<file path="src/rtl/datapath_sequencer.sv">
// datapath_sequencer: Moore control FSM sequencing register-file/ALU datapath loads per instruction.
// Define DPSEQ_ILLEGAL_TRAP_EN to trap illegal instructions in ERR until reset.
module datapath_sequencer (
    input  logic       clk,
    input  logic       reset,
    input  logic       s,
    input  logic [2:0] opcode,
    input  logic [1:0] op,
    output logic [2:0] nsel,
    output logic       loada,
    output logic       loadb,
    output logic       loadc,
    output logic       loads,
    output logic       asel,
    output logic       bsel,
    output logic [1:0] vsel,
    output logic       write,
    output logic       w,
    output logic       err,
    output logic [7:0] icount
);
    typedef enum logic [2:0] {WAIT, DECODE, GET_A, GET_B, COMPUTE, WRITE_IMM, WRITE_REG, ERR} state_t;
`ifdef DPSEQ_ILLEGAL_TRAP_EN
    localparam state_t ILL = ERR;
`else
    localparam state_t ILL = WAIT;
`endif
    state_t state, state_n;
    logic [2:0] opc_q;
    logic [1:0] op_q;
    logic is_mov, is_alu, is_cmp, legal, one_src, retire;
    assign is_mov  = opc_q == 3'b110;
    assign is_alu  = opc_q == 3'b101;
    assign is_cmp  = is_alu && op_q == 2'b01;
    assign legal   = is_alu || (is_mov && !op_q[0]);
    // MOV Rd,Rm and MVN take only the B operand, so they skip GET_A
    assign one_src = (is_mov && op_q == 2'b00) || (is_alu && op_q == 2'b11);
    assign retire  = state_n == WAIT && (state == WRITE_IMM || state == WRITE_REG || state == COMPUTE);
    always_ff @(posedge clk or negedge reset) begin
        if (!reset) begin
            state  <= WAIT;
            opc_q  <= 3'b000;
            op_q   <= 2'b00;
            icount <= 8'd0;
        end else begin
            state <= state_n;
            if (state == WAIT && s) begin
                opc_q <= opcode;
                op_q  <= op;
            end
            if (retire)
                icount <= icount + 8'd1;
        end
    end
    always_comb begin
        state_n = state;
        case (state)
            WAIT:      state_n = s ? DECODE : WAIT;
            DECODE:    state_n = !legal ? ILL : (is_mov && op_q[1]) ? WRITE_IMM : one_src ? GET_B : GET_A;
            GET_A:     state_n = GET_B;
            GET_B:     state_n = COMPUTE;
            COMPUTE:   state_n = is_cmp ? WAIT : WRITE_REG;
            WRITE_IMM: state_n = WAIT;
            WRITE_REG: state_n = WAIT;
            default:   state_n = state;
        endcase
    end
    assign nsel  = (state == GET_A || state == WRITE_IMM) ? 3'b100 :
                   state == GET_B ? 3'b001 :
                   state == WRITE_REG ? 3'b010 : 3'b000;
    assign loada = state == GET_A;
    assign loadb = state == GET_B;
    assign loadc = state == COMPUTE && !is_cmp;
    assign loads = state == COMPUTE && is_cmp;
    assign asel  = state == COMPUTE && one_src;
    assign bsel  = 1'b0;
    assign vsel  = {1'b0, state == WRITE_IMM};
    assign write = state == WRITE_IMM || state == WRITE_REG;
    assign w     = state == WAIT;
    assign err   = state == ERR;
endmodule

</file>
<file path="config.mk">
export PLATFORM = ihp-sg13g2
export DESIGN_NAME = datapath_sequencer
export DESIGN_NICKNAME = d
export VERILOG_FILES = /design/src/rtl/datapath_sequencer.sv
export SDC_FILE = /design/constraint.sdc
export NUM_CORES = 1
export LEC_CHECK = 0
export BUFFER_PORTS_ARGS = -buffer_cell sg13g2_buf_1
export CAP_MARGIN = 40
export CORE_AREA = 20 20 83 86
export DETAILED_ROUTE_END_ITERATION = 6
export DIE_AREA = 0 0 103 106
export GPL_ROUTABILITY_DRIVEN = 0
export PLACE_DENSITY = 0.74
export SKIP_CTS_REPAIR_TIMING = 1
export SLEW_MARGIN = 0
export SYNTH_ARGS = -nofsm -noshare
export SYNTH_HDL_FRONTEND = slang
export SYNTH_SLANG_ARGS = --single-unit
</file>
<file path="constraint.sdc">
create_clock -name clk -period 2.6 [get_ports clk]
set_input_delay 0.26 -clock clk [delete_from_list [all_inputs] [get_ports clk]]
set_output_delay 0.26 -clock clk [all_outputs]
set_load 0.01 [all_outputs]
</file>
## Word-level counts from Yosys, hierarchy flattened

Cells that the tools add are included.

- Add/sub/neg operators: 1
- Equality and inequality tests: 11
- Mux-type cells: 9
- Reduce and logical (&&, ||, !) cells: 21

Operators with widths:

| operator | count |
|---|---|
| $eq A3 B3 Y1 const B | 6 |
| $pmux W3 S6 | 1 |
| $mux W3 | 4 |
| $logic_and A1 B1 Y1 | 10 |
| $add A8 B1 Y8 const B | 1 |
| $eq A3 B2 Y1 const B | 2 |
| $logic_not A3 Y1 | 2 |
| $logic_or A1 B1 Y1 | 5 |
| $mux W2 | 2 |
| $eq A3 B1 Y1 const B | 1 |
| $eq A2 B1 Y1 const B | 1 |
| $eq A2 B2 Y1 const B | 1 |
| $logic_not A1 Y1 | 2 |
| $logic_not A2 Y1 | 1 |
| $mux W1 | 2 |
| $reduce_or A2 Y1 | 1 |

- Register bits after elaboration: 16
- Input port bits: 8
- Output and inout port bits: 22
- Logic and storage cells: 46

## Longest topological paths before layout

Gate-level depths: netlist (run 1).

- Word-level depth: 9
- Depth in mapped cells: 6

## Worst setup path after synthesis (run 1)

OpenSTA, ideal clock, no wires.

- Kind: register to register
- Start point: register opc_q[1]
- End point: register icount[5]
- Setup time: 0.123 ns
- Data arrival time: 0.802 ns
- Required time: 2.477 ns
- Slack: 1.675 ns
- Stages on the path, launching flop included: 6
- Cell sequence: dfrbpq_1 > nand3b_1 > o21ai_1 > buf_2 > nand4_1 > xnor2_1

- Cells in the longest elaborated chain, start to end: 9
- Elaborated cells between the ends (all ways): 16
- Classes of those cells: 2 x eq/ne; 5 x mux; 9 x reduce/logical

RTL lines:

| element | line | text |
|---|---|---|
| start, declared | 29 | `logic [2:0] opc_q;` |
| start signal, assigned | 48 | `opc_q <= opcode;` |
| $eq A3 B3 Y1, on equally long branches | 32, 33 |  |
| $logic_and A1 B1 Y1 | 37 | `assign one_src = (is_mov && op_q == 2'b00) \|\| (is_alu && op_q == 2'b11);` |
| $logic_or A1 B1 Y1 | 37 |  |
| $mux W1 | 59 | `DECODE: state_n = !legal ? ILL : (is_mov && op_q[1]) ? WRITE_IMM : one_src ? GET_B : GET_A;` |
| $mux W3 (2 in series) | 59 |  |
| $pmux W3 S6 (*) | 57 | `case (state)` |
| $logic_not A3 Y1 (*) | 38 | `assign retire = state_n == WAIT && (state == WRITE_IMM \|\| state == WRITE_REG \|\| state == COMPUTE);` |
| $logic_and A1 B1 Y1 (*) | 38 |  |
| end signal, assigned | 52 | `icount <= icount + 8'd1;` |
| end, declared | 20 | `output logic [7:0] icount` |

Mark *: on every way between the ends. The rest lies on a longest branch, timed or not.
A chain may end at the register's enable or synchronous reset.

## Worst setup path after layout (run 1)

- Start point: register state[2]
- End point: output port loadc

- Cells in the longest elaborated chain, start to end: 2

RTL lines:

| element | line | text |
|---|---|---|
| start, declared | 28 | `state_t state, state_n;` |
| start signal, assigned | 46 | `state <= state_n;` |
| $eq A3 B3 Y1 | 73 | `assign loadc = state == COMPUTE && !is_cmp;` |
| $logic_and A1 B1 Y1 | 73 |  |
| end, declared | 12 | `output logic loadc,` |

No other way between the ends.

==> impl_results.md, run 1 <==
- CTS H-Tree Depth: 2
- Pre-CTS setup slack: 1.44 ns
- Largest net degree at the start of global routing: 9
- Pwr/cell area: about 520 nW/um^2
- Max Slew Vio Count: 0
- HPWL Detailed: between 2000 and 2500 microns
- Max-cap viol count: 0
- Post-synthesis mux area share: 5.75%
- Die area: between 10000 and 15000 sq um
- Flops & latches, synth: 16
- Max-slew headroom: 86.4%
- WHS: 0.270 ns
- RSZ-0062 raised after global routing: no
- Die Height: about 110 microns
- CTS Sinks: 16
- Post-DRT Antenna Nets: 0
- Antenna Cells: 0
- Root Buffer: buf_2
- Hold Path Class: primary input to flop
- # Taps: 0
- Simple-Gate Fraction of Synth Area: 23.0%
- Core ar.: 3770 sq um
- DRC viols: 0
- Clk_skew: 0.00349 ns
- LEAKAGE: ~130 nW
- Routed WL: about 2800 microns
- Largest family of logic cells by synthesized area: simple AND/OR/NAND/NOR gates
- Crit end category: output pin
- Setup ws final: 1.33 ns
- Syn Inst Count: between 90 and 100
- CP Launch Type: flop
- Top_reg_cell synth: dfrbpq_1
- Tmin final: about 1.3 ns
- Unique masters post-synth: 24
- Die extent in x: slightly above 100 microns
- Syn Std Cell Area: 1580 sq um
- CTS tree: done
- Via-to-Cell Ratio: around 5.7
- Worst Tran Pin Value: around 0.34 ns
- Pins over their fanout limit: 0
- Avg Inst Size Synth: between 15 and 20 sq um
- Global route overflow: 0
- Layout area overhead: 13.8%
- Top-area cell type share of the netlist area: about half
- First-pass GRT wire length: ~4500 microns
- Sequential area share after synthesis: 49.7%
- Final Hold Viols: 0
- Routed vias: roughly 710
- Setup TNS: 0 ns
- # IOs: 30
- Worst skew pair latency: 0.17 ns
- Tot GR Track Use: around 3.9%
- Critical path type: flop to output pin
- CTS Buffer Depth: 2
- WP data arrival: about 1.0 ns
- Final setup vio count: 0
- YS warnings: 1
- DRT Pass-1 Iters: 4
- Final Cycle Share: around half
- Vias in the first global route: between 700 and 800
- Area contributors post-synth: dfrbpq_1 50%, xnor2_1 7.4%, mux2_1 5.7%
- Share of layout cells above drive strength 1: under 10%
- Yosys top cell by area: dfrbpq_1
- CTS Buf Count: 5
- Initial DRC Count: 28
- Most numerous cell in the Yosys netlist: dfrbpq_1
- Row cnt: 16
- XOR/XNOR Fraction of Synth Area: 7.36%
- Antenna violations before repair: 0
- Initial Utilization: 41.8%
- Max IR drop VDD: approximately 2.4 mV
- Synth top cells by count: 16 x dfrbpq_1, 8 x nor2_1, 8 x xnor2_1
- Clock transition at the registers of the reported paths: approximately 0.050 ns
- Critical Path Fanout Max: 8
- Nets: between 100 and 150
- Wire per inst: between 20 and 25 microns
- Run status: complete, no violations
- Fmax: around 0.79 GHz
- Critical Path RT: ~2.3 ns
- Compound-cell area share of the yosys netlist: 8.16%
- Input/output buffers: 27
-- kinds of logic (layout without fill, tap and decap cells) --
logic type / count (synthesis) / count (layout)
flops: 16 / 16
mux: 5 / 5
buf+inv: 12 / 41
compound gates: 13 / 13
other cells: 1 / 2
xor+xnor: 8 / 8
simple gates: 40 / 40
-- registers in the layout, indices dropped and copies added, names as in the netlist --
signal,count
icount,8
opc_q,3
state,3
op_q,2
-- per-layer routing --
| metal | vias up | GRT usage, % | wire (microns) |
|---|---|---|---|
| Metal1 | 388 | - | - |
| Metal5 | - | 0 | 0 |
| Metal3 | 10 | 5.76 | 1100 |
| Metal4 | 0 | 0 | 46 |
| Metal2 | 313 | 10.6 | 1640 |
-- cells in the final DEF, fill, tap and decap left out, drive strengths merged --
| cell | n |
|---|---|
| a21o | 2 |
| nand3 | 4 |
| xnor2 | 8 |
| a21oi | 4 |
| nand4 | 3 |
| nor3 | 5 |
| or2 | 1 |
| nand2 | 6 |
| dfrbpq | 16 |
| o21ai | 5 |
| nand3b | 1 |
| and3 | 2 |
| inv | 4 |
| nor2b | 2 |
| buf | 37 |
| and4 | 1 |
| a22oi | 2 |
| and2 | 5 |
| mux2 | 5 |
| tielo | 2 |
| nor2 | 8 |
| nand2b | 2 |
-- path summary, 6_finish.rpt --
path / startpoint / end / slack (ns) / cells past startpoint
hold reg to reg: icount[7] / icount[7] / 0.28 / 1
setup / recovery: state[2] / loadc / 1.33 / 5
min in group asynchronous: reset / icount[2] / 0.28 / 1
setup reg to reg: opc_q[1] / icount[6] / 1.44 / 4
max in group asynchronous: reset / icount[7] / 2.03 / 2
hold / removal: opcode[1] / opc_q[1] / 0.27 / 2
-- per-stage QoR --
step,power (mW),instance area [sq um],util [%],instances
2_1_floorplan,0.769,1590,-,96
3_3_place_gp,0.851,1750,46.4,120
3_5_place_dp,0.860,1750,46.4,120
4_1_cts,0.950,1800,47.6,125
5_1_grt,1.01,1800,47.6,125
6_report,0.939,1800,47.6,125
-- area by class of cell --
class | count | area [sq um]
Timing Repair Buffer | 32 | 232
Sequential cell | 16 | 784
Fill cell | 239 | 1980
Tie cell | 2 | 14.5
Multi-Input combinational cell | 66 | 699
Inverter | 4 | 21.8
Clock buffer | 5 | 45.4
-- worst max-delay path: stages (launching register included) --
cell      delay, ns
dfrbpq_1       0.20
buf_1          0.16
nor2b_1        0.17
o21ai_1        0.10
nor2_1         0.08
buf_1          0.13
-- report_power, final --
group / total [mW] / switching, mW / internal, mW
clock: 0.0869 / 0.0488 / 0.0379
sequential: 0.524 / 0.0526 / 0.471
combinational: 0.328 / 0.185 / 0.143
total: 0.939 / 0.287 / 0.652
Note: power is estimated with default switching activity, not from simulation.
==> run 2, diff against run 1 <==
==> constraint.sdc (replaced) <==
create_clock -name clk -period 1.21 [get_ports clk]
set_input_delay 0.121 -clock clk [delete_from_list [all_inputs] [get_ports clk]]
set_output_delay 0.121 -clock clk [all_outputs]
set_load 0.01 [all_outputs]
==> run 2 against run 1 <==
  * Worst hold slack got worse by 0.14 ns
  * Largest power group unchanged
  * First-iteration DRC count fell by 14%
  * Non-clock buffer count rose by 1
  * Combinational power rose by 120%
  * Clock power rose by 120%
  * Clock-buffer cell count did not move
  * Via count fell by 0.14%
  * Critical endpoint is now icount[6]
  * Sequential power rose by 120%
  * Register-to-register slack got worse by 1.3 ns
  * Setup slack got worse by 1.2 ns
  * Sequential cell count did not move
  * Clock skew fell by 0.0016 ns
==> impl_results.md, run 2 (synthesis gave the netlist of run 1 again) <==
- DRT Pass-1 Iters: 4 (unchanged)
- Worst R2R Path Depth: 5 (+1)
- DRC viols: 0 (unchanged)
- Fmax: between 0.9 and 1 GHz
- Critical path type: flop to flop
- Tmin final: ~1.1 ns
- Run status: complete, no violations
- CP Launch Type: flop
- Final setup vio count: 0 (unchanged)
- Setup TNS: 0 ns (unchanged)
- Post-DRT Antenna Nets: 0 (unchanged)
- Clk_skew: 0.00188 ns (-0.00161 ns)
- Part of the power in registers: 56.2% (+0.4 points)
- Final Cycle Share: between 90% and 100%
- WHS: 0.126 ns (-0.144 ns)
- Switch share: 31.0% (+0.46 points)
- Crit end category: flop
- Nets: 136 (+0.74%)
- Max-slew headroom: 92.6% (+6.2 points)
- Share of layout cells above drive strength 1: 5.56% (+0.76 points)
- # IOs: 30 (unchanged)
- Die Height: 106 microns (unchanged)
- Worst path max stage delay: 0.21 ns (about the same)
- Worst Tran Pin Value: 0.185 ns (-0.155 ns)
- CTS Buffer Depth: 2 (unchanged)
- WL Metal4: 66 microns (+43%)
- CTS H-Tree Depth: 2 (unchanged)
- # Taps: 0 (unchanged)
- Tot GR Track Use: 4.05% (+0.14 points)
- Logic pwr share: 34.6% (-0.4 points)
- Worst r2r dst: icount[6]
- Pwr/cell area: 1130 nW/um^2 (+120%)
- Worst path bufs/invs: 1 (-1)
- DR WL Metal3: 1140 microns (+3.3%)
- Routed vias: 710 (-0.14%)
- WP data arrival: 1.15 ns (+0.14 ns)
- FF-to-FF setup slack: 0.12 ns (-1.32 ns)
- Max Slew Vio Count: 0 (unchanged)
- Most frequent cells in the layout: 33 x buf_1, 15 x dfrbpq_1, 8 x nor2_1, 8 x xnor2_1
- WHS Path Cells: 2 (unchanged)
- Largest Register: icount
- Tot Pwr: 2.04 mW (+120%)
- CTS Sinks: 16 (unchanged)
- Worst path top cell family by delay: simple AND/OR/NAND/NOR gates
- CTS tree: done
- Fillers: 229 (-4.2%)
- Max reg flops: 8 (unchanged)
- Fin area: 1810 sq um (+0.50%)
- Slowest CP cell: dfrbpq_1
- Critical path depth: 5 (unchanged)
- Initial DRC Count: 24 (-14%)
- Final Hold Viols: 0 (unchanged)
- Critical Path Fanout Max: 8 (unchanged)
- HPWL Detailed: 2460 microns (+6.3%)
- Critical Path RT: 1.27 ns (-1.07 ns)
- P_sw: 0.633 mW (+120%)
- Antenna violations before repair: 0 (unchanged)
- Row cnt: 16 (unchanged)
- Wire per inst: 23.6 microns (+5.9%)
- DP Area: 1760 sq um (+0.41%)
- Via-to-Cell Ratio: 5.63 (-0.93%)
- Max-cap viol count: 0 (unchanged)
- Pins over their fanout limit: 0 (unchanged)
- Setup ws final: 0.121 ns (-1.21 ns)
- Commonest non-fill, non-tap cell in the layout: buf_1
- LEAKAGE: 130 nW (+1.4%)
- Pre-CTS setup slack: 0.135 ns (-1.30 ns)
- Input/output buffers: 27 (unchanged)
- Worst skew pair latency: 0.18 ns (about the same)
- Die area: 10900 sq um (unchanged)
- Internal power: 1.41 mW (+120%)
- Layout area overhead: 14.4%
- Reg2reg start: opc_q[1]
- Max IR drop VDD: 4.88 mV (+100%)
- Hold Path Class: primary input to flop
- Global route overflow: 0 (unchanged)
- Largest net degree at the start of global routing: 9 (unchanged)
- Die extent in x: 103 microns (unchanged)
- Biggest regs: icount x8, opc_q x3, state x3
- Hold endpoint: opc_q[0]
- Root Buffer: buf_2
- Sequence of cells on the critical path: nand3b_1, o21ai_1, buf_1, nand4_1, xnor2_1
- Antenna Cells: 0 (unchanged)
- Hold Path Origin: opcode[0]
- CTS Buf Count: 5 (unchanged)
- Initial Utilization: 41.8% (unchanged)
- Clock Power Share: 9.2% (about the same)
- Routed WL: 2970 microns (+6.8%)
- Core ar.: 3770 sq um (unchanged)
- First-pass GRT wire length: 4590 microns (+1.1%)
- Metal2 WL: 1770 microns (+8.1%)
- RSZ-0062 raised after global routing: no
- Vias in the first global route: 730 (-1.2%)
- Clock transition at the registers of the reported paths: 0.05 ns (about the same)
## run 2: cell types whose count changed in the layout (fill, tap and decap cells not counted), sizes merged
cell,delta
buf,+1
## run 2: through the flow
step | std cells | utilization, %
floorplan | 96 | -
global placement | 121 | 46.6
detailed placement | 121 | 46.6
CTS | 126 | 47.8
global route | 126 | 47.8
finish | 126 | 47.8
## run 2: layout make-up
cell class              count  area (sq um)  share of cell area (%)
flip-flops and latches     16           786                    43.5
multi-input cells          66           699                    38.7
repair buffers             33           240                    13.3
clock buffers               5          45.4                    2.51
inverters                   4          21.8                    1.21
tie cells                   2          14.5                   0.804
## run 2: worst max path at each step
stage                     startpoint   endpoint  slack [ns]
after floorplan             opc_q[1]  icount[5]        0.28
after global placement      opc_q[1]  icount[3]        0.18
after detailed placement    opc_q[1]  icount[6]        0.14
after CTS                   state[2]      loadc        0.08
after global routing        opc_q[1]  icount[6]       0.005
final                       opc_q[1]  icount[6]        0.12
## run 2: power by group through the flow
stage / clock [mW] / combinational (mW) / sequential, mW
after floorplan: 0 / 0.531 / 1.12
after global placement: 0 / 0.696 / 1.14
after detailed placement: 0 / 0.711 / 1.16
after CTS: 0.194 / 0.720 / 1.15
after global routing: 0.213 / 0.790 / 1.17
final: 0.188 / 0.707 / 1.15
## run 2: per-layer routing
| layer | up-vias | GRT usage, % | part of all wire, % |
|---|---|---|---|
| Metal4 | 0 | 0 | 2.2 |
| Metal3 | 15 | 5.53 | 38 |
| Metal5 | - | 0 | 0 |
| Metal1 | 389 | - | - |
| Metal2 | 306 | 11.6 | 60 |
